This run uses the IHP SG13G2 PDK with a modified .lib file. The gates' delay, capacitance and power values were changed, so the results differ from those of the original IHP SG13G2. The other PDK files (.lef, .gds, wire RC) are unchanged.

<file path="config.mk">
export PLATFORM = ihp-sg13g2
export DESIGN_NAME = et_demux1x2
export DESIGN_NICKNAME = d
export VERILOG_FILES = /design/src/rtl/et_demux1x2_pkg.sv /design/src/rtl/et_demux1x2_fifo.sv /design/src/rtl/et_demux1x2.sv
export SDC_FILE = /design/constraint.sdc
export NUM_CORES = 1
export LEC_CHECK = 0
export ABC_AREA = 1
export CAP_MARGIN = 15
export CORE_AREA = 20 20 83 86
export DETAILED_ROUTE_END_ITERATION = 8
export DIE_AREA = 0 0 103 106
export DONT_BUFFER_PORTS = 1
export LIB_FILES = /design/modified/sg13g2_stdcell_typ_1p20V_25C.lib
export PLACE_DENSITY = 0.54
export SLEW_MARGIN = 20
export SYNTH_ARGS = -nofsm -noshare
export SYNTH_HDL_FRONTEND = slang
export SYNTH_SLANG_ARGS = --single-unit
</file>
<file path="constraint.sdc">
create_clock -name clk -period 1.7 [get_ports clk]
set_input_delay 0.34 -clock clk [delete_from_list [all_inputs] [get_ports clk]]
set_output_delay 0.34 -clock clk [all_outputs]
set_load 0.005 [all_outputs]
</file>
<file path="src/rtl/et_demux1x2_pkg.sv">
// Shared definitions for the edge-triggered 1-to-2 demultiplexer.
//   sel_e : destination encoding carried on the sel input
//           SEL_A (0) routes to output A, SEL_B (1) routes to output B.
package et_demux1x2_pkg;

  typedef enum logic {
    SEL_A = 1'b0,
    SEL_B = 1'b1
  } sel_e;

  // Occupancy counters need one bit more than the pointers so that they
  // can represent a completely full FIFO.
  function automatic int count_w(input int depth);
    return $clog2(depth) + 1;
  endfunction

endpackage

</file>
<file path="src/rtl/et_demux1x2_fifo.sv">
// et_fifo: small registered FIFO used on each demux output.
//   clk, rst_n          : clock, asynchronous active-low reset
//   push, push_data     : write request and word (ignored while full)
//   pop                 : consumer takes the head (ignored while empty)
//   valid, pop_data     : head present / head word (0 while empty)
//   full, count         : occupancy flags, count in 0..DEPTH
// DEPTH must be a power of two, 2 or greater, so the pointers wrap for free.
module et_fifo
  import et_demux1x2_pkg::*;
#(
  parameter int WIDTH = 1,
  parameter int DEPTH = 2
) (
  input  logic                     clk,
  input  logic                     rst_n,
  input  logic                     push,
  input  logic [WIDTH-1:0]         push_data,
  input  logic                     pop,
  output logic                     valid,
  output logic [WIDTH-1:0]         pop_data,
  output logic                     full,
  output logic [count_w(DEPTH)-1:0] count
);

  localparam int PW = $clog2(DEPTH);
  localparam int CW = count_w(DEPTH);

  logic [WIDTH-1:0] mem [DEPTH];
  logic [PW-1:0]    wr_ptr;
  logic [PW-1:0]    rd_ptr;
  logic             do_push;
  logic             do_pop;

  // No bypass: a pop in the same cycle does not open room for a push.
  assign do_push = push & ~full;
  // No fall-through: a push into an empty FIFO is not poppable this cycle.
  assign do_pop  = pop & valid;

  assign full  = (count == CW'(DEPTH));
  assign valid = (count != '0);
  // Gating with valid keeps the output at 0 after reset without having to
  // clear the storage array.
  assign pop_data = valid ? mem[rd_ptr] : '0;

  always_ff @(posedge clk or negedge rst_n) begin
    if (!rst_n) begin
      wr_ptr <= '0;
      rd_ptr <= '0;
      count  <= '0;
    end else begin
      if (do_push) wr_ptr <= wr_ptr + PW'(1);
      if (do_pop)  rd_ptr <= rd_ptr + PW'(1);
      case ({do_push, do_pop})
        2'b10:   count <= count + CW'(1);
        2'b01:   count <= count - CW'(1);
        default: count <= count;
      endcase
    end
  end

  always_ff @(posedge clk) begin
    if (do_push) mem[wr_ptr] <= push_data;
  end

endmodule

</file>
<file path="src/rtl/et_demux1x2.sv">
// et_demux1x2: routes one valid/ready stream to output A or B.
//   clk, rst_n                  : clock, asynchronous active-low reset
//   in_valid, in_ready, in_data : input stream
//   sel                         : destination sampled on the accepting edge
//   a_valid, a_ready, a_data    : output stream A, a_count its occupancy
//   b_valid, b_ready, b_data    : output stream B, b_count its occupancy
// Each output owns a FIFO, so a stall on one side never blocks the other.
module et_demux1x2
  import et_demux1x2_pkg::*;
#(
  parameter int WIDTH = 1,
  parameter int DEPTH = 2
) (
  input  logic                      clk,
  input  logic                      rst_n,
  input  logic                      in_valid,
  output logic                      in_ready,
  input  logic [WIDTH-1:0]          in_data,
  input  logic                      sel,
  output logic                      a_valid,
  input  logic                      a_ready,
  output logic [WIDTH-1:0]          a_data,
  output logic [count_w(DEPTH)-1:0] a_count,
  output logic                      b_valid,
  input  logic                      b_ready,
  output logic [WIDTH-1:0]          b_data,
  output logic [count_w(DEPTH)-1:0] b_count
);

  logic a_full;
  logic b_full;
  logic accept;
  logic push_a;
  logic push_b;

  // Only the selected FIFO can block the input; depends on sel and the
  // registered occupancy, never on the consumer readies.
  assign in_ready = (sel == SEL_B) ? ~b_full : ~a_full;
  assign accept   = in_valid & in_ready;
  assign push_a   = accept & (sel == SEL_A);
  assign push_b   = accept & (sel == SEL_B);

  et_fifo #(.WIDTH(WIDTH), .DEPTH(DEPTH)) u_fifo_a (
    .clk       (clk),
    .rst_n     (rst_n),
    .push      (push_a),
    .push_data (in_data),
    .pop       (a_ready),
    .valid     (a_valid),
    .pop_data  (a_data),
    .full      (a_full),
    .count     (a_count)
  );

  et_fifo #(.WIDTH(WIDTH), .DEPTH(DEPTH)) u_fifo_b (
    .clk       (clk),
    .rst_n     (rst_n),
    .push      (push_b),
    .push_data (in_data),
    .pop       (b_ready),
    .valid     (b_valid),
    .pop_data  (b_data),
    .full      (b_full),
    .count     (b_count)
  );

endmodule
</file>
<file path="ihp-sg13g2_excerpts/config.mk">
# From ihp-sg13g2/config.mk (excerpt)
# The design's config.mk overrides what is set with ?=.
export DONT_USE_CELLS += \
sg13g2_lgcp_1 \
sg13g2_sighold \
sg13g2_slgcp_1 \
sg13g2_dfrbp_2
export CORE_MARGIN ?= 17.5
export PLACE_DENSITY ?= 0.65
export MIN_ROUTING_LAYER    ?= Metal2
export MAX_ROUTING_LAYER    ?= Metal5
</file>
<file path="ihp-sg13g2_excerpts/tech.lef">
# From ihp-sg13g2/lef/sg13g2_tech.lef (excerpt)
LAYER Metal1
  TYPE ROUTING ;
  DIRECTION HORIZONTAL ;
  PITCH 0.42 ;
  WIDTH 0.16 ;
END Metal1
LAYER Metal2
  TYPE ROUTING ;
  DIRECTION VERTICAL ;
  PITCH 0.48 ;
  WIDTH 0.20 ;
END Metal2
LAYER Metal3
  TYPE ROUTING ;
  DIRECTION HORIZONTAL ;
  PITCH 0.42 ;
  WIDTH 0.20 ;
END Metal3
LAYER Metal4
  TYPE ROUTING ;
  DIRECTION VERTICAL ;
  PITCH 0.48 ;
  WIDTH 0.20 ;
END Metal4
LAYER Metal5
  TYPE ROUTING ;
  DIRECTION HORIZONTAL ;
  PITCH 0.42 ;
  WIDTH 0.20 ;
END Metal5
# From ihp-sg13g2/lef/sg13g2_stdcell.lef (excerpt)
SITE CoreSite
  CLASS CORE ;
  SIZE 0.48 BY 3.78 ;
END CoreSite
</file>
<file path="ihp-sg13g2_excerpts/setRC.tcl">
# From ihp-sg13g2/setRC.tcl (excerpt)
# kohm/um and pF/um, for estimates until the routed wires are extracted.
set_layer_rc -layer Metal2 -resistance 2.53519E-03 -capacitance 1.69121E-04
set_layer_rc -layer Metal3 -resistance 1.54329E-03 -capacitance 1.82832E-04
set_layer_rc -layer Metal4 -resistance 6.31424E-04 -capacitance 1.66454E-04
set_layer_rc -layer Metal5 -resistance 6.84051E-04 -capacitance 8.57431E-05
set_wire_rc -signal -resistance 2.07259E-03 -capacitance 1.73072E-04
set_wire_rc -clock -resistance 2.48603E-03 -capacitance 1.44812E-04
</file>
<file path="ihp-sg13g2_excerpts/modified/cells.lib">
/* Modified .lib (not the original IHP SG13G2 values) */
/* Excerpt of the modified library that the flow read. Cells: for some kinds of gate, the type with
   the most total area after synthesis (run 1). Some cells of the worst setup path after synthesis
   (run 1) are included. Delay tables are given for some arcs of that path, cut to the rows and
   columns near its slews and loads. The other tables are samples, cut to their first index points.
   Everything else is left out. */
/* /design/modified/sg13g2_stdcell_typ_1p20V_25C.lib (modified) */
library (sg13g2_stdcell_typ_1p20V_25C) {
  delay_model : table_lookup;
  capacitive_load_unit (1,pf);
  leakage_power_unit : "1pW";
  time_unit : "1ns";
  voltage_unit : "1V";
  input_threshold_pct_fall : 50;
  input_threshold_pct_rise : 50;
  nom_voltage : 1.2;
  output_threshold_pct_fall : 50;
  output_threshold_pct_rise : 50;
  slew_lower_threshold_pct_fall : 20;
  slew_lower_threshold_pct_rise : 20;
  slew_upper_threshold_pct_fall : 80;
  slew_upper_threshold_pct_rise : 80;
  power_lut_template (POWER_7x7ds1) {
    variable_1 : input_transition_time;
    variable_2 : total_output_net_capacitance;
  }
  lu_table_template (TIMING_DELAY_7x7ds1) {
    variable_1 : input_net_transition;
    variable_2 : total_output_net_capacitance;
  }
  power_lut_template (passive_POWER_7x1ds1) {
    variable_1 : input_transition_time;
  }
  cell (sg13g2_dfrbpq_1) {
    area : 48.9888;
    cell_leakage_power : 546.252;
    pin (Q) {
      direction : "output";
      function : "IQ";
      max_capacitance : 0.3;
      timing () {
        related_pin : "CLK";
        timing_sense : non_unate;
        timing_type : rising_edge;
        cell_rise (TIMING_DELAY_7x7ds1) {
          index_1 ("0.0186, 0.0966");
          index_2 ("0.001, 0.0234, 0.039, 0.0648");
          values ( \
            "0.242284, 0.343412, 0.410552, 0.52195", \
            "0.300519, 0.402538, 0.469858, 0.580701" \
          );
        }
      }
    }
    pin (CLK) {
      direction : "input";
      capacitance : 0.00207726;
      internal_power () {
        rise_power (passive_POWER_7x1ds1) {
          index_1 ("0.0186, 0.0966");
          values ( \
            "0.0132562, 0.0127926" \
          );
        }
      }
    }
    pin (D) {
      direction : "input";
      capacitance : 0.00106471;
    }
    pin (RESET_B) {
      direction : "input";
      capacitance : 0.00381499;
    }
    ff (IQ,IQN) {
      clear : "RESET_B'";
      clocked_on : "CLK";
      next_state : "D";
    }
  }
  cell (sg13g2_inv_1) {
    area : 5.4432;
    cell_leakage_power : 103.325;
    pin (Y) {
      direction : "output";
      function : "!(A)";
      max_capacitance : 0.3;
      timing () {
        related_pin : "A";
        timing_sense : negative_unate;
        timing_type : combinational;
        cell_rise (TIMING_DELAY_7x7ds1) {
          index_1 ("0.0186, 0.0966, 0.174");
          index_2 ("0.001, 0.0234");
          values ( \
            "0.0252946, 0.104423", \
            "0.0489951, 0.156676", \
            "0.0608349, 0.198067" \
          );
        }
        cell_fall (TIMING_DELAY_7x7ds1) {
          index_1 ("0.174, 0.3294, 0.6408");
          index_2 ("0.001, 0.0234");
          values ( \
            "0.0620004, 0.186831", \
            "0.0786808, 0.249493", \
            "0.101557, 0.342053" \
          );
        }
      }
      internal_power () {
        related_pin : "A";
        rise_power (POWER_7x7ds1) {
          index_1 ("0.0186, 0.0966, 0.174");
          index_2 ("0.001, 0.0234, 0.039");
          values ( \
            "0.00138172, 0.0017768, 0.00177137", \
            "0.00138131, 0.00155687, 0.00162663", \
            "0.00154827, 0.00150619, 0.00154833" \
          );
        }
      }
    }
    pin (A) {
      direction : "input";
      capacitance : 0.00263805;
    }
  }
  cell (sg13g2_mux2_2) {
    area : 19.9584;
    cell_leakage_power : 309.292;
    pin (X) {
      direction : "output";
      function : "(!S*A0)+(S*A1)";
      max_capacitance : 0.6;
      timing () {
        related_pin : "A0";
        timing_sense : positive_unate;
        timing_type : combinational;
        cell_rise (TIMING_DELAY_7x7ds1) {
          index_1 ("0.0186, 0.0966, 0.174");
          index_2 ("0.001, 0.0468, 0.078");
          values ( \
            "0.143118, 0.266742, 0.337039", \
            "0.203026, 0.32736, 0.397541", \
            "0.246547, 0.373493, 0.443651" \
          );
        }
      }
    }
    pin (A0) {
      direction : "input";
      capacitance : 0.00296613;
    }
    pin (A1) {
      direction : "input";
      capacitance : 0.00307654;
    }
    pin (S) {
      direction : "input";
      capacitance : 0.00539513;
    }
  }
  cell (sg13g2_nand2_1) {
    area : 7.2576;
    cell_leakage_power : 135.68;
    pin (Y) {
      direction : "output";
      function : "!(A*B)";
      max_capacitance : 0.3;
      timing () {
        related_pin : "A";
        timing_sense : negative_unate;
        timing_type : combinational;
        cell_fall (TIMING_DELAY_7x7ds1) {
          index_1 ("0.0186, 0.0966, 0.174");
          index_2 ("0.001, 0.0234");
          values ( \
            "0.0364807, 0.150212", \
            "0.0640468, 0.200375", \
            "0.079585, 0.24345" \
          );
        }
      }
      timing () {
        related_pin : "B";
        timing_sense : negative_unate;
        timing_type : combinational;
        cell_rise (TIMING_DELAY_7x7ds1) {
          index_1 ("0.0186, 0.0966");
          index_2 ("0.001, 0.0234");
          values ( \
            "0.0320397, 0.109187", \
            "0.0632063, 0.161502" \
          );
        }
      }
      internal_power () {
        related_pin : "B";
        rise_power (POWER_7x7ds1) {
          index_1 ("0.0186, 0.0966, 0.174");
          index_2 ("0.001, 0.0234, 0.039");
          values ( \
            "0.00226342, 0.00243461, 0.00240597", \
            "0.00208641, 0.00227666, 0.00228269", \
            "0.0022214, 0.0022051, 0.00224816" \
          );
        }
      }
    }
    pin (A) {
      direction : "input";
      capacitance : 0.00294365;
    }
    pin (B) {
      direction : "input";
      capacitance : 0.00303768;
    }
  }
  cell (sg13g2_nor2_1) {
    area : 7.2576;
    cell_leakage_power : 92.0451;
    pin (Y) {
      direction : "output";
      function : "!(A+B)";
      max_capacitance : 0.3;
      timing () {
        related_pin : "A";
        timing_sense : negative_unate;
        timing_type : combinational;
        cell_fall (TIMING_DELAY_7x7ds1) {
          index_1 ("0.174, 0.3294, 0.6408");
          index_2 ("0.001, 0.0234, 0.039");
          values ( \
            "0.0957786, 0.228449, 0.290953", \
            "0.124835, 0.305352, 0.384945", \
            "0.164053, 0.41844, 0.526707" \
          );
        }
      }
    }
    pin (A) {
      direction : "input";
      capacitance : 0.0031319;
    }
    pin (B) {
      direction : "input";
      capacitance : 0.00300663;
    }
  }
  cell (sg13g2_nor2b_1) {
    area : 9.072;
    pin (Y) {
      direction : "output";
      function : "!(A+!B_N)";
      max_capacitance : 0.3;
      timing () {
        related_pin : "A";
        timing_sense : negative_unate;
        timing_type : combinational;
        cell_rise (TIMING_DELAY_7x7ds1) {
          index_1 ("0.0186, 0.0966");
          index_2 ("0.001, 0.0234");
          values ( \
            "0.0508637, 0.242047", \
            "0.0838859, 0.292838" \
          );
        }
      }
    }
    pin (A) {
      direction : "input";
      capacitance : 0.00301118;
    }
    pin (B_N) {
      direction : "input";
      capacitance : 0.00233391;
    }
  }
  cell (sg13g2_o21ai_1) {
    area : 9.072;
    cell_leakage_power : 151.968;
    pin (Y) {
      direction : "output";
      function : "!((A1+A2)*B1)";
      max_capacitance : 0.3;
      timing () {
        related_pin : "A1";
        timing_sense : negative_unate;
        timing_type : combinational;
        cell_rise (TIMING_DELAY_7x7ds1) {
          index_1 ("0.0186, 0.0966, 0.174");
          index_2 ("0.001, 0.0234, 0.039");
          values ( \
            "0.0828835, 0.277297, 0.41042", \
            "0.118232, 0.31748, 0.450953", \
            "0.141216, 0.351869, 0.485831" \
          );
        }
      }
    }
    pin (A1) {
      direction : "input";
      capacitance : 0.00259609;
    }
    pin (A2) {
      direction : "input";
      capacitance : 0.00257226;
    }
    pin (B1) {
      direction : "input";
      capacitance : 0.00247142;
    }
  }
  cell (sg13g2_tiehi) {
    area : 7.2576;
    cell_leakage_power : 65.034;
    pin (L_HI) {
      direction : "output";
      function : "1";
    }
  }
  cell (sg13g2_xnor2_1) {
    area : 14.5152;
    cell_leakage_power : 249.302;
    pin (Y) {
      direction : "output";
      function : "!(A^B)";
      max_capacitance : 0.3;
      timing () {
        related_pin : "A";
        timing_sense : non_unate;
        timing_type : combinational;
        cell_rise (TIMING_DELAY_7x7ds1) {
          index_1 ("0.0186, 0.0966");
          index_2 ("0.001, 0.0234");
          values ( \
            "0.0756106, 0.259117", \
            "0.113894, 0.30383" \
          );
        }
      }
    }
    pin (A) {
      direction : "input";
      capacitance : 0.00584666;
    }
    pin (B) {
      direction : "input";
      capacitance : 0.00529184;
    }
  }
}
</file>
(results with the modified .lib)
## Word-level counts from Yosys, hierarchy flattened

Memory sizes are Yosys's and may differ from the RTL's.
Cells that the tools add are included.

- $add $sub $neg: 8
- Equality and inequality tests: 6
- Muxes and demuxes: 9
- Bitwise gates (word level): 10
- Reductions and logical operators: 4

Operators by type and width:

| kind | count |
|---|---|
| 2-bit equality test, second input constant | 4 |
| 2-bit one-hot mux with 2 select lines | 2 |
| 2-bit nonzero test | 4 |
| 1-bit bitwise AND | 7 |
| 1-bit 2-to-1 mux | 7 |
| 1-bit adder, second input constant | 4 |
| 2-bit by 1-bit adder with 2-bit output, second input constant | 2 |
| 2-bit by 1-bit equality test with 1-bit output, second input constant | 2 |
| 2-bit by 1-bit subtractor with 2-bit output, second input constant | 2 |
| 1-bit NOT | 3 |

- Flip-flop bits (word level): 8
- Bits in writable memories: 4
- Bits of input ports: 7
- Output and inout bits: 9
- Logic and storage cells: 45
- Memories: 2

Memories:

| memory | words | width | read ports | clocked after memory_dff | wr ports | RTL line | text |
|---|---|---|---|---|---|---|---|
| u_fifo_a.mem | 2 | 1 | 1 | 0 | 1 | et_demux1x2_fifo.sv:28 | `logic [WIDTH-1:0] mem [DEPTH];` |
| u_fifo_b.mem | 2 | 1 | 1 | 0 | 1 | et_demux1x2_fifo.sv:28 |  |

## Logic depth before layout (Yosys ltp)

Gate-level depths: netlist (run 1).

- Word-level depth: 8
- Depth in mapped cells: 9
- Gate-level depth less buffers: 9

## By module

From an unflattened synthesis (run 1), not the netlist that was laid out.

- Cell total of the unflattened synthesis: 85
- Area, all modules: 1202.9 um^2

By module, submodules not included:

| module | instances | cells an instance | area an instance (um^2) | sequential area each (um^2) |
|---|---|---|---|---|
| et_fifo | 2 | 39 | 573.4 | 293.9 |
| et_demux1x2 | 1 | 7 | 56.2 | 0.0 |

## Worst setup path after synthesis (run 1)

Ideal clock, no wire load.

- Kind: register to register
- Start point: register u_fifo_b.count[0]
- End point: register u_fifo_b.count[1]
- Setup time: 0.184 ns
- Arrival: 1.062 ns
- Required time: 1.516 ns
- Setup slack: 0.454 ns
- Stages on the path, launching flop included: 9
- Buffers on the path: 0
- Clock period less this slack: 1.246 ns
- Cells stage by stage: dfrbpq_1 > nor2_1 > nor2b_1 > inv_1 > nand2_1 > nand2_1 > inv_1 > nand2_1 > nand2_1

- Word-level cells in the longest chain between the ends: 8
- Elaborated cells between the ends (all ways): 14
- Classes of those cells: add/sub (2); eq/ne (3); mux (2); bitwise (5); reduce/logical (2)

RTL lines:

| element | RTL line | text |
|---|---|---|
| from (decl) | et_demux1x2_fifo.sv:22 | `output logic [count_w(DEPTH)-1:0] count` |
| from (signal assigned) | et_demux1x2_fifo.sv:54 | `2'b10: count <= count + CW'(1);` |
| from (signal assigned) | et_demux1x2_fifo.sv:55 | `2'b01: count <= count - CW'(1);` |
| from (signal assigned) | et_demux1x2_fifo.sv:56 | `default: count <= count;` |
| 2-bit equality test | et_demux1x2_fifo.sv:39 | `assign full = (count == CW'(DEPTH));` |
| 1-bit NOT | et_demux1x2_fifo.sv:35, et_demux1x2.sv:38 |  |
| 1-bit 2-to-1 mux | et_demux1x2.sv:38 | `assign in_ready = (sel == SEL_B) ? ~b_full : ~a_full;` |
| 1-bit bitwise AND | et_demux1x2.sv:39 | `assign accept = in_valid & in_ready;` |
| 1-bit bitwise AND | et_demux1x2.sv:41 | `assign push_b = accept & (sel == SEL_B);` |
| 1-bit bitwise AND | et_demux1x2_fifo.sv:35 | `assign do_push = push & ~full;` |
| 2-bit by 1-bit equality test with 1-bit output or 2-bit equality test (tied branches) | et_demux1x2_fifo.sv:53 | `case ({do_push, do_pop})` |
| 2-bit one-hot mux with 2 select lines or 2-bit nonzero test (tied branches) | - |  |

Parallel ways exist; a longest one is shown, timed or not.
A chain may end at the register's enable or synchronous reset.

## Worst setup path in the final report (run 1)

Same ends and word-level chain as after synthesis.

## Use of the excerpt's cells after synthesis (run 1)

Instances and area:

| library cell | count | area (um^2) |
|---|---|---|
| dfrbpq_1 | 12 | 587.9 |
| nand2_1 | 32 | 232.2 |
| inv_1 | 12 | 65.3 |
| o21ai_1 | 5 | 45.4 |
| xnor2_1 | 3 | 43.5 |
| mux2_2 | 1 | 20.0 |
| nor2_1 | 2 | 14.5 |
| nor2b_1 | 1 | 9.1 |
| tiehi | 1 | 7.3 |
| other types (8) | 16 | 185.1 |
| total | 85 | 1210.2 |

## Slew, load and delay along the worst setup path after synthesis (run 1)

Ideal clock, no wire load.

- Kind: register to register
- Clock arrival at the launching flip-flop: 0.0000 ns

Arcs:

| library cell | pins | edges | input slew (ns) | load capacitance (pF) | cell delay (ns) | output arrival (ns) |
|---|---|---|---|---|---|---|
| dfrbpq_1 | CLK to Q | rise to rise | 0.0000 | 0.0276 | 0.3476 | 0.3476 |
| nor2_1 | A to Y | rise to fall | 0.1862 | 0.0055 | 0.1256 | 0.4732 |
| nor2b_1 | A to Y | fall to rise | 0.0841 | 0.0144 | 0.2023 | 0.6755 |
| inv_1 | A to Y | rise to fall | 0.2051 | 0.0029 | 0.0768 | 0.7523 |
| nand2_1 | B to Y | fall to rise | 0.0564 | 0.0030 | 0.0549 | 0.8073 |
| nand2_1 | A to Y | rise to fall | 0.0402 | 0.0084 | 0.0838 | 0.8911 |
| inv_1 | A to Y | fall to rise | 0.0772 | 0.0060 | 0.0654 | 0.9565 |
| nand2_1 | A to Y | rise to fall | 0.0536 | 0.0029 | 0.0594 | 1.0159 |
| nand2_1 | B to Y | fall to rise | 0.0524 | 0.0011 | 0.0458 | 1.0617 |

- Arrival: 1.0617 ns
- Required time: 1.5156 ns
- Setup slack: 0.4538 ns

(results with the modified .lib)
==> results of run 1 <==
-- worst paths after layout --
path | to | slack (ns) | cells past startpoint
worst max-delay path | u_fifo_b.count[1]$_DFFE_PN0P_ | 0.24 | 7
worst min-delay path | u_fifo_a.wr_ptr$_DFFE_PN0P_ | 0.33 | 0
worst max register to register | u_fifo_b.count[1]$_DFFE_PN0P_ | 0.24 | 7
worst min register to register | u_fifo_a.mem[0]$_DFFE_PP_ | 0.45 | 2
max in group asynchronous | u_fifo_b.count[1]$_DFFE_PN0P_ | 1.34 | 0
min in group clk | u_fifo_a.mem[0]$_DFFE_PP_ | 0.39 | 2
-- worst max-delay path, delay by kind of cell (launching register included) --
kind,cells,cell delay [ns]
flip-flops,1,0.42
AND/OR/NAND/NOR,6,0.80
buffers and inverters,1,0.07
-- cells in the mapped netlist --
cell type   n  area [um^2]
inv_4       2         21.8
xor2_1      3         43.5
nand3_1     4         36.3
inv_1      12         65.3
mux2_2      1         20.0
nand2_2     1         10.9
nor2b_2     1         12.7
nor2b_1     1         9.07
dfrbpq_1   12          588
mux2_1      1         18.1
nor2_1      2         14.5
o21ai_1     5         45.4
nand2_1    32          232
nand2b_1    3         27.2
nand2b_2    1         14.5
xnor2_1     3         43.5
tiehi       1         7.26
-- cells in the final DEF (no fill, tap or decap) --
cell type	count
dfrbpq_1	12
nor2b_2	1
inv_4	2
tiehi	4
buf_2	3
xor2_1	3
nand2_2	1
nand3_1	4
nand2b_1	3
inv_1	12
o21ai_1	5
mux2_1	1
nand2_1	32
nor2b_1	1
nand2b_2	1
mux2_2	1
xnor2_1	3
nor2_1	2
-- cell families (layout without fill, tap and decap cells) --
group,Yosys count,in the layout
buffers and inverters,14,17
DFF,12,12
other,1,4
xor gates and xnor gates,6,6
and+or+nand+nor,45,45
AOI/OAI and AO/OA,5,5
muxes,2,2
-- state kept, by name, summed over array words and instances (netlist names) --
name and count:
u_fifo_b.wr_ptr 1, u_fifo_b.mem 2, u_fifo_a.mem 2, u_fifo_a.count 2, u_fifo_a.rd_ptr 1, u_fifo_b.rd_ptr 1
u_fifo_b.count 2, u_fifo_a.wr_ptr 1
-- layout make-up --
cell class	count	area [um^2]
sequential	12	588
clock buffer	3	27.2
tie	4	29.0
fill	262	2510
inverter	14	87.1
multi-input combinational	58	528
-- power groups by stage --
| stage | clock, W | sequential [W] | combinational (W) |
|---|---|---|---|
| 2_1_floorplan | 0 | 0.000759 | 0.000312 |
| 3_3_place_gp | 0 | 0.000784 | 0.000353 |
| 3_5_place_dp | 0 | 0.000787 | 0.000366 |
| 4_1_cts | 0.0000979 | 0.000779 | 0.000367 |
| 5_1_grt | 0.000108 | 0.000790 | 0.000416 |
| 6_report | 0.0000933 | 0.000773 | 0.000360 |
-- per-stage QoR --
stage	util, %	setup slack [ns]	total power (W)	cells
floorplan	-	0.454	0.00107	88
global placement	32.6	0.292	0.00114	88
finish	33.4	0.241	0.00123	91
detailed placement	32.6	0.238	0.00115	88
global route	33.4	0.0127	0.00131	91
CTS	33.4	0.210	0.00124	91
-- per-layer routing --
metal / up-vias / wire (um) / global-route usage, %
Metal5: - / 0 / 0
Metal4: 0 / 0 / 0
Metal3: 0 / 826 / 4.31
Metal2: 199 / 1010 / 6.67
Metal1: 273 / - / -
==> flow_metrics.tcl, run 1 <==
set metrics [dict create \
    status "completed" \
    switching_share_pct 24.9 \
    drt_iter0_markers 23 \
    tritoncts "done" \
    clock-sinks 12 \
    dieArea_um2 10900 \
    post_drt_wl_per_cell_um 20.2 \
    power_frac_seq_pct 63.0 \
    holdBufCountCts 0 \
    postPlaceCellArea_um2 1230 \
    leakagePower_nw 180 \
    netSwitchingPower_w 0.000306 \
    combPwrFrac_pct 29.4 \
    drc_errors 0 \
    cts_setup_buffers 0 \
    drive_gt1_share_pct 9.89 \
    hold_violations 0 \
    via_count 472 \
    syn_area_um2 1210 \
    crit_chain "nor2_1 -> nor2b_1 -> nand2_1 -> nand2_1 -> inv_1 -> nand2_1 -> nand2_1" \
    grtUsageTotal_pct 2.66 \
    taps 0 \
    max_stage_delay_ns 0.42 \
    yosysWarnings 1 \
    final_cell_area_um2 1260 \
    hp-class "primary input to asynchronous set/reset pin" \
    critPathMaxFanout 5 \
    finalCritPeriodShare_pct 85.8 \
    finalMaxSlewViolations 0 \
    critical_path_class "flop to flop" \
    slowest_stage "dfrbpq_1" \
    fin_tns_setup_ns 0 \
    rsz0062_at_grt "no" \
    drv_fanout 0 \
    clkLatencyLatePin_ns 0.15 \
    hold_slack_ns 0.330 \
    r2r-start "u_fifo_b.count[0]$_DFFE_PN0P_" \
    overflow 0 \
    grt_max_degree 9 \
    powerDensity_nw_per_um2 975 \
    synthToLayoutAreaGrowth_pct 4.05 \
    insertedDiodeCount 0 \
    coreArea_um2 3770 \
    max-slew-margin-rel_pct 87.9 \
    via_per_inst 5.19 \
    grt_pass1_wl_mm 3.07 \
    pwr-share-clk_pct 7.6 \
    period_minus_slack_ns 1.46 \
    portBuffers 0 \
    rows 16 \
    start_util_pct 32.1 \
    dp_hpwl_mm 1.55 \
    routed_wl_mm 1.84 \
    cts_buffers 3 \
    critPathMostFrequentCell "nand2_1" \
    nets 100 \
    synth_seq_area_share_pct 48.6 \
    cts_resized 0 \
    crit_path_start_kind "flop" \
    ir_worst_vdd_v 0.00787 \
    synthCells 85 \
    cp.required_ns 1.68 \
    finalSetupViolations 0 \
    clock_skew_ns 0.000116 \
    cts.clk_slew.worst_paths_ns 0.05 \
    synth-simple-area-share_pct 29.5 \
    synth_mux_area_share_pct 3.15 \
    p_int_w 0.000921 \
    antenna_left 0 \
    synth-xor-area-share_pct 7.20 \
    syn_area_per_cell_um2 14.2 \
    synth_compound_area_share_pct 3.75 \
    cap_violations 0 \
    die_y_um 106 \
    antenna_found_initial 0 \
    cts-root-buf "buf_2" \
    synth_comb_area_leader "simple AND/OR/NAND/NOR gates" \
    fmax_mhz 686 \
    synth-seq-cells 12 \
    dr.pass1.iters 3 \
    cts_buffer_depth 2 \
    dieWidth_um 103 \
    cp.arrival_ns 1.44 \
    synth_cell_type_count 17 \
    critPathLaunch "u_fifo_b.count[0]$_DFFE_PN0P_" \
    gp_congestion 0.490 \
    htree_num_levels 1 \
    io_pins 16 \
    grt_pass1_vias 494 \
    worst_pin_slew_ns 0.304 \
    endpoint_kind "flop" \
]
Note: power is estimated with default switching activity, not from simulation.
==> run 2: changes to the inputs <==
--- a/config.mk
+++ b/config.mk
@@ -6,13 +6,16 @@
 export NUM_CORES = 1
 export LEC_CHECK = 0
 export ABC_AREA = 1
+export BUFFER_PORTS_ARGS = -buffer_cell sg13g2_buf_2
 export CAP_MARGIN = 15
+export CELL_PAD_IN_SITES_DETAIL_PLACEMENT = 1
+export CELL_PAD_IN_SITES_GLOBAL_PLACEMENT = 1
 export CORE_AREA = 20 20 83 86
 export DETAILED_ROUTE_END_ITERATION = 8
 export DIE_AREA = 0 0 103 106
-export DONT_BUFFER_PORTS = 1
 export LIB_FILES = /design/modified/sg13g2_stdcell_typ_1p20V_25C.lib
-export PLACE_DENSITY = 0.54
+export PLACE_DENSITY = 0.71
+export SKIP_CTS_REPAIR_TIMING = 1
 export SLEW_MARGIN = 20
 export SYNTH_ARGS = -nofsm -noshare
 export SYNTH_HDL_FRONTEND = slang
(results with the modified .lib)
==> run 2 against run 1 <==
Compared with the run above:
- via count rose by 11%
- power increased by 8.4%
- clock-buffer cell count did not move
- combinational power increased by 29%
- final cell count is 16% higher
- global-route usage grew 0.43 points
- critical path depth grew 1
- critical path type unchanged
- core utilization up 3.6 points
- clock power rose by 3.1%
- highest routed layer is now Metal4
- register-to-register slack about the same
- maximum frequency is essentially flat
==> flow_metrics.tcl, run 2 (synthesis results as in run 1) <==
set metrics [dict create \
    period_minus_slack_ns 1.46 \
    taps 0 \
    grt_pass1_wl_mm 3.65 \
    insertedDiodeCount 0 \
    cts_buffers 3 \
    dieArea_um2 10900 \
    grt_pass1_vias 607 \
    io_pins 16 \
    post_drt_wl_per_cell_um 20.2 \
    hold_violations 0 \
    via_per_inst 4.94 \
    critPathBufInv 2 \
    power_frac_seq_pct 57.8 \
    finalCritPeriodShare_pct 85.9 \
    cts.clk_slew.worst_paths_ns 0.06 \
    dieWidth_um 103 \
    leakagePower_nw 162 \
    drv_fanout 0 \
    cts-root-buf "buf_2" \
    grtUsageTotal_pct 3.09 \
    fin_tns_setup_ns 0 \
    postPlaceCellArea_um2 1370 \
    pwr-share-clk_pct 7.2 \
    hp-class "flop to flop" \
    crit_chain "nor2_1 -> nor2b_1 -> inv_1 -> nand2_1 -> nand2_1 -> inv_1 -> nand2_1 -> nand2_1" \
    start_util_pct 32.1 \
    routed_wl_mm 2.14 \
    cp.required_ns 1.68 \
    worst_pin_slew_ns 0.324 \
    layout_common_cells "nand2_1, buf_2, inv_1, dfrbpq_1, o21ai_1" \
    dr.pass1.iters 4 \
    final_common_cell "nand2_1" \
    ir_worst_vdd_v 0.00870 \
    htree_num_levels 1 \
    nets 115 \
    cp.arrival_ns 1.44 \
    drt_iter0_markers 23 \
    switching_share_pct 25.1 \
    max-slew-margin-rel_pct 87.1 \
    p_int_w 0.000996 \
    drc_errors 0 \
    critPathMostFrequentCell "nand2_1" \
    die_y_um 106 \
    cp_num_cells 8 \
    dp_hpwl_mm 1.75 \
    antenna_left 0 \
    clkLatencyLatePin_ns 0.16 \
    synthToLayoutAreaGrowth_pct 15.3 \
    overflow 0 \
    gp_congestion 0.487 \
    netSwitchingPower_w 0.000335 \
    max_stage_delay_ns 0.41 \
    timing.rr.end "u_fifo_b.count[1]$_DFFE_PN0P_" \
    clock_skew_ns 0.00471 \
    endpoint_kind "flop" \
    hp-start "u_fifo_a.mem[1]$_DFFE_PP_" \
    status "completed" \
    clock-sinks 12 \
    grt_max_degree 9 \
    critPathLaunch "u_fifo_b.count[0]$_DFFE_PN0P_" \
    critPathMaxFanout 5 \
    finalMaxSlewViolations 0 \
    slowest_stage "dfrbpq_1" \
    fmax_mhz 685 \
    critPathCapture "u_fifo_b.count[1]$_DFFE_PN0P_" \
    coreArea_um2 3770 \
    via_count 524 \
    portBuffers 15 \
    crit_path_start_kind "flop" \
    final_cell_area_um2 1400 \
    rows 16 \
    drive_gt1_share_pct 22.6 \
    cts_buffer_depth 2 \
    tritoncts "done" \
    rsz0062_at_grt "no" \
    r2r_cells 8 \
    combPwrFrac_pct 34.9 \
    r2r-start "u_fifo_b.count[0]$_DFFE_PN0P_" \
    r2r_setup_slack_ns 0.24 \
    powerDensity_nw_per_um2 954 \
    antenna_found_initial 0 \
    cap_violations 0 \
    cp_top_family "simple AND/OR/NAND/NOR gates" \
    finalSetupViolations 0 \
    critical_path_class "flop to flop" \
]
run 2: cell type report:
type	count	area [um^2]
clock buffer	3	27.2
fill	296	2380
inverter	14	87.1
multi-input combinational	58	528
sequential	12	588
tie	4	29.0
timing repair buffer	15	136
run 2: worst min-delay path by stage:
stage / to / slack (ns) / cells after the start
floorplan: u_fifo_b.mem[1]$_DFFE_PP_ / 0.39 / 2
finish: u_fifo_a.mem[1]$_DFFE_PP_ / 0.44 / 2
detailed placement: u_fifo_a.mem[1]$_DFFE_PP_ / 0.42 / 2
global route: u_fifo_b.mem[1]$_DFFE_PP_ / 0.47 / 3
CTS: u_fifo_a.mem[1]$_DFFE_PP_ / 0.45 / 2
global placement: u_fifo_b.mem[1]$_DFFE_PP_ / 0.42 / 2
run 2: per-layer routing:
| metal | global-route usage, % | vias up | wire length, um |
|---|---|---|---|
| Metal1 | - | 302 | - |
| Metal2 | 8.32 | 220 | 1220 |
| Metal3 | 4.61 | 2 | 906 |
| Metal4 | 0 | 0 | 13 |
| Metal5 | 0 | - | 0 |
run 2: power by group through the flow:
stage | Clock, W | Sequential [W] | Combinational (W)
after CTS | 0.000103 | 0.000772 | 0.000477
after global routing | 0.000111 | 0.000784 | 0.000535
final | 0.0000962 | 0.000769 | 0.000465
after floorplan | 0 | 0.000759 | 0.000312
after global placement | 0 | 0.000774 | 0.000461
after detailed placement | 0 | 0.000779 | 0.000474
run 2: through the flow:
stage               worst slack [ns]  util [%]  hold WS [ns]  total power (W)  instances
finish                         0.240      37.0         0.440          0.00133        106
global route                  0.0285      37.0         0.466          0.00143        106
CTS                            0.212      37.0         0.448          0.00135        106
detailed placement             0.258      36.3         0.421          0.00125        103
global placement               0.331      36.3         0.422          0.00124        103
floorplan                      0.454         -         0.395          0.00107         88
run 2: worst min-delay path, delay by kind of cell (launching register included):
family / cells / cell delay (ns)
flip-flops: 1 / 0.29
AND/OR/NAND/NOR: 1 / 0.05
AO/OA/AOI/OAI: 1 / 0.05
==> run 3: changes to the inputs <==
--- a/config.mk
+++ b/config.mk
@@ -14,9 +14,10 @@
 export DETAILED_ROUTE_END_ITERATION = 8
 export DIE_AREA = 0 0 103 106
 export LIB_FILES = /design/modified/sg13g2_stdcell_typ_1p20V_25C.lib
-export PLACE_DENSITY = 0.71
+export PLACE_DENSITY = 0.7
 export SKIP_CTS_REPAIR_TIMING = 1
 export SLEW_MARGIN = 20
 export SYNTH_ARGS = -nofsm -noshare
 export SYNTH_HDL_FRONTEND = slang
+export SYNTH_HIERARCHICAL = 1
 export SYNTH_SLANG_ARGS = --single-unit
(results with the modified .lib)
==> run 3 against run 2 <==
Compared with the run above:
- power shrank 12%
- wire length down 0.19%
- first-iteration DRC count down 13%
- area after synthesis fell by 0.60%
- core utilization shrank 0.38 points
- worst setup slack better by 0.044 ns
- cell area down 1.0%
- clock-buffer cell count did not move
- final cell count is 0.94% lower
- sequential share of layout area increased by 0.44 points
- critical path depth is 1 higher
- maximum frequency is 3.1% higher
- highest routed layer is now Metal3
==> flow_metrics.tcl, run 3 <==
set metrics [dict create \
    min_to "u_fifo_b/mem[1]$_DFFE_PP_" \
    drive_gt1_share_pct 23.8 \
    clock_skew_ns 0.000138 \
    finalPower_w 0.00117 \
    dieArea_um2 10900 \
    synth_seq_area_share_pct 48.9 \
    power_frac_seq_pct 62.4 \
    cts_buffer_depth 2 \
    via_count 545 \
    pwr-share-clk_pct 8.1 \
    endpoint_kind "flop" \
    postPlaceCellArea_um2 1350 \
    cts.clk_slew.worst_paths_ns 0.06 \
    tritoncts "done" \
    grt_pass1_wl_mm 3.46 \
    r2r_cells 9 \
    powerDensity_nw_per_um2 849 \
    die_y_um 106 \
    final_cell_area_um2 1380 \
    grt_max_degree 9 \
    rows 16 \
    status "completed" \
    yosysWarnings 5 \
    dp_hpwl_mm 1.76 \
    r2r-start "u_fifo_b/count[0]$_DFFE_PN0P_" \
    dr.pass1.iters 4 \
    overflow 0 \
    cts_buffers 3 \
    synthToLayoutAreaGrowth_pct 14.8 \
    p_int_w 0.000901 \
    max-slew-margin-rel_pct 92.3 \
    finalCritPeriodShare_pct 83.3 \
    io_pins 16 \
    htree_num_levels 1 \
    layout_common_cells "nand2_1, buf_2, inv_1, dfrbpq_1, nand3_1" \
    final_common_cell "nand2_1" \
    synth_common_cells "nand2_1, inv_1, dfrbpq_1" \
    grtUsageTotal_pct 2.96 \
    routed_wl_mm 2.13 \
    hold_violations 0 \
    netSwitchingPower_w 0.000272 \
    drt_iter0_markers 20 \
    synthCells 85 \
    coreArea_um2 3770 \
    cp.required_ns 1.68 \
    combPwrFrac_pct 29.5 \
    clock-sinks 12 \
    critPathMaxFanout 7 \
    clkLatencyLatePin_ns 0.15 \
    fin_tns_setup_ns 0 \
    yosys.area.top_type_share_pct 48.9 \
    fmax_mhz 706 \
    hp-class "primary input to flop" \
    syn_area_per_cell_um2 14.2 \
    insertedDiodeCount 0 \
    taps 0 \
    layoutNonFillerInstCount 105 \
    crit_path_start_kind "flop" \
    rsz0062_at_grt "no" \
    drv_fanout 0 \
    r2r_setup_slack_ns 0.28 \
    period_minus_slack_ns 1.42 \
    gp_congestion 0.494 \
    post_drt_wl_per_cell_um 20.3 \
    hp-start "in_data" \
    cp.arrival_ns 1.39 \
    portBuffers 15 \
    timing.rr.end "u_fifo_b/count[1]$_DFFE_PN0P_" \
    finalSetupViolations 0 \
    via_per_inst 5.19 \
    final.fill_count 296 \
    start_util_pct 31.9 \
    ir_worst_vdd_v 0.00416 \
    antenna_left 0 \
    whs_path_depth 3 \
    synth_cell_type_count 13 \
    drc_errors 0 \
    antenna_found_initial 0 \
    syn_area_um2 1200 \
    synthTopCellsByArea "dfrbpq_1, nand2_1, nand3_1, inv_1, xnor2_1" \
    dieWidth_um 103 \
    grt_pass1_vias 582 \
    critical_path_class "flop to flop" \
    finalMaxSlewViolations 0 \
    leakagePower_nw 163 \
    synth_largest_area_cell "dfrbpq_1" \
    worst_pin_slew_ns 0.194 \
    synth-seq-cells 12 \
    synth.most_common_cell "nand2_1" \
    fin_util_pct 36.6 \
    cts-root-buf "buf_2" \
    synth-main-ff-cell "dfrbpq_1" \
    switching_share_pct 23.2 \
    dp.cells 102 \
    nets 114 \
    cap_violations 0 \
]
==> run 3: per-layer routing <==
layer	track usage (%)	vias up	wire length [um]
Metal5	0	-	0
Metal4	0	0	0
Metal3	4.18	0	870
Metal2	8.28	236	1260
Metal1	-	309	-
==> run 3: kinds of logic (layout without fill, tap and decap cells) <==
kind of cell	count (synthesis)	in the layout	share of synthesized area, %
AOI/OAI and AO/OA	2	2	1.51
xor gates and xnor gates	4	4	4.83
and+or+nand+nor	49	49	35.4
other	2	4	1.21
buffers and inverters	16	34	8.14
DFF	12	12	48.9
==> run 3: per-stage QoR <==
stage | worst slack, ns | hold WS (ns)
finish | 0.284 | 0.425
global route | 0.0757 | 0.423
CTS | 0.259 | 0.422
detailed placement | 0.298 | 0.421
global placement | 0.363 | 0.420
floorplan | 0.456 | 0.395
==> run 3: cell type report <==
cell class | count | area, um^2 | area share [%]
sequential | 12 | 588 | 42.6
multi-input combinational | 55 | 503 | 36.4
timing repair buffer | 15 | 136 | 9.86
inverter | 16 | 98.0 | 7.10
tie | 4 | 29.0 | 2.10
clock buffer | 3 | 27.2 | 1.97
==> run 3: worst max path at each step <==
stage                                       start                            end  slack (ns)
floorplan           u_fifo_a/count[0]$_DFFE_PN0P_  u_fifo_a/count[1]$_DFFE_PN0P_        0.46
global placement    u_fifo_b/count[0]$_DFFE_PN0P_  u_fifo_b/count[1]$_DFFE_PN0P_        0.36
detailed placement  u_fifo_b/count[0]$_DFFE_PN0P_  u_fifo_b/count[1]$_DFFE_PN0P_        0.30
CTS                 u_fifo_b/count[0]$_DFFE_PN0P_  u_fifo_b/count[1]$_DFFE_PN0P_        0.26
global route        u_fifo_b/count[0]$_DFFE_PN0P_  u_fifo_b/count[1]$_DFFE_PN0P_        0.08
finish              u_fifo_b/count[0]$_DFFE_PN0P_  u_fifo_b/count[1]$_DFFE_PN0P_        0.28
==> run 3: power by group through the flow <==
stage                     Combinational [W]   Clock, W  Sequential, W
after floorplan                    0.000218          0       0.000727
after global placement             0.000342          0       0.000737
after detailed placement           0.000353          0       0.000742
after CTS                          0.000356   0.000101       0.000733
after global routing               0.000394   0.000110       0.000742
final                              0.000346  0.0000948       0.000732
==> run 3: critical path: stages, from the launching register on <==
cell and delay, ns:
dfrbpq_1 0.35, inv_4 0.06, nand2_2 0.08, inv_1 0.07, inv_1 0.06, nand3_1 0.08
inv_1 0.16, nand3_1 0.19, nand2b_1 0.15, nand2_1 0.05
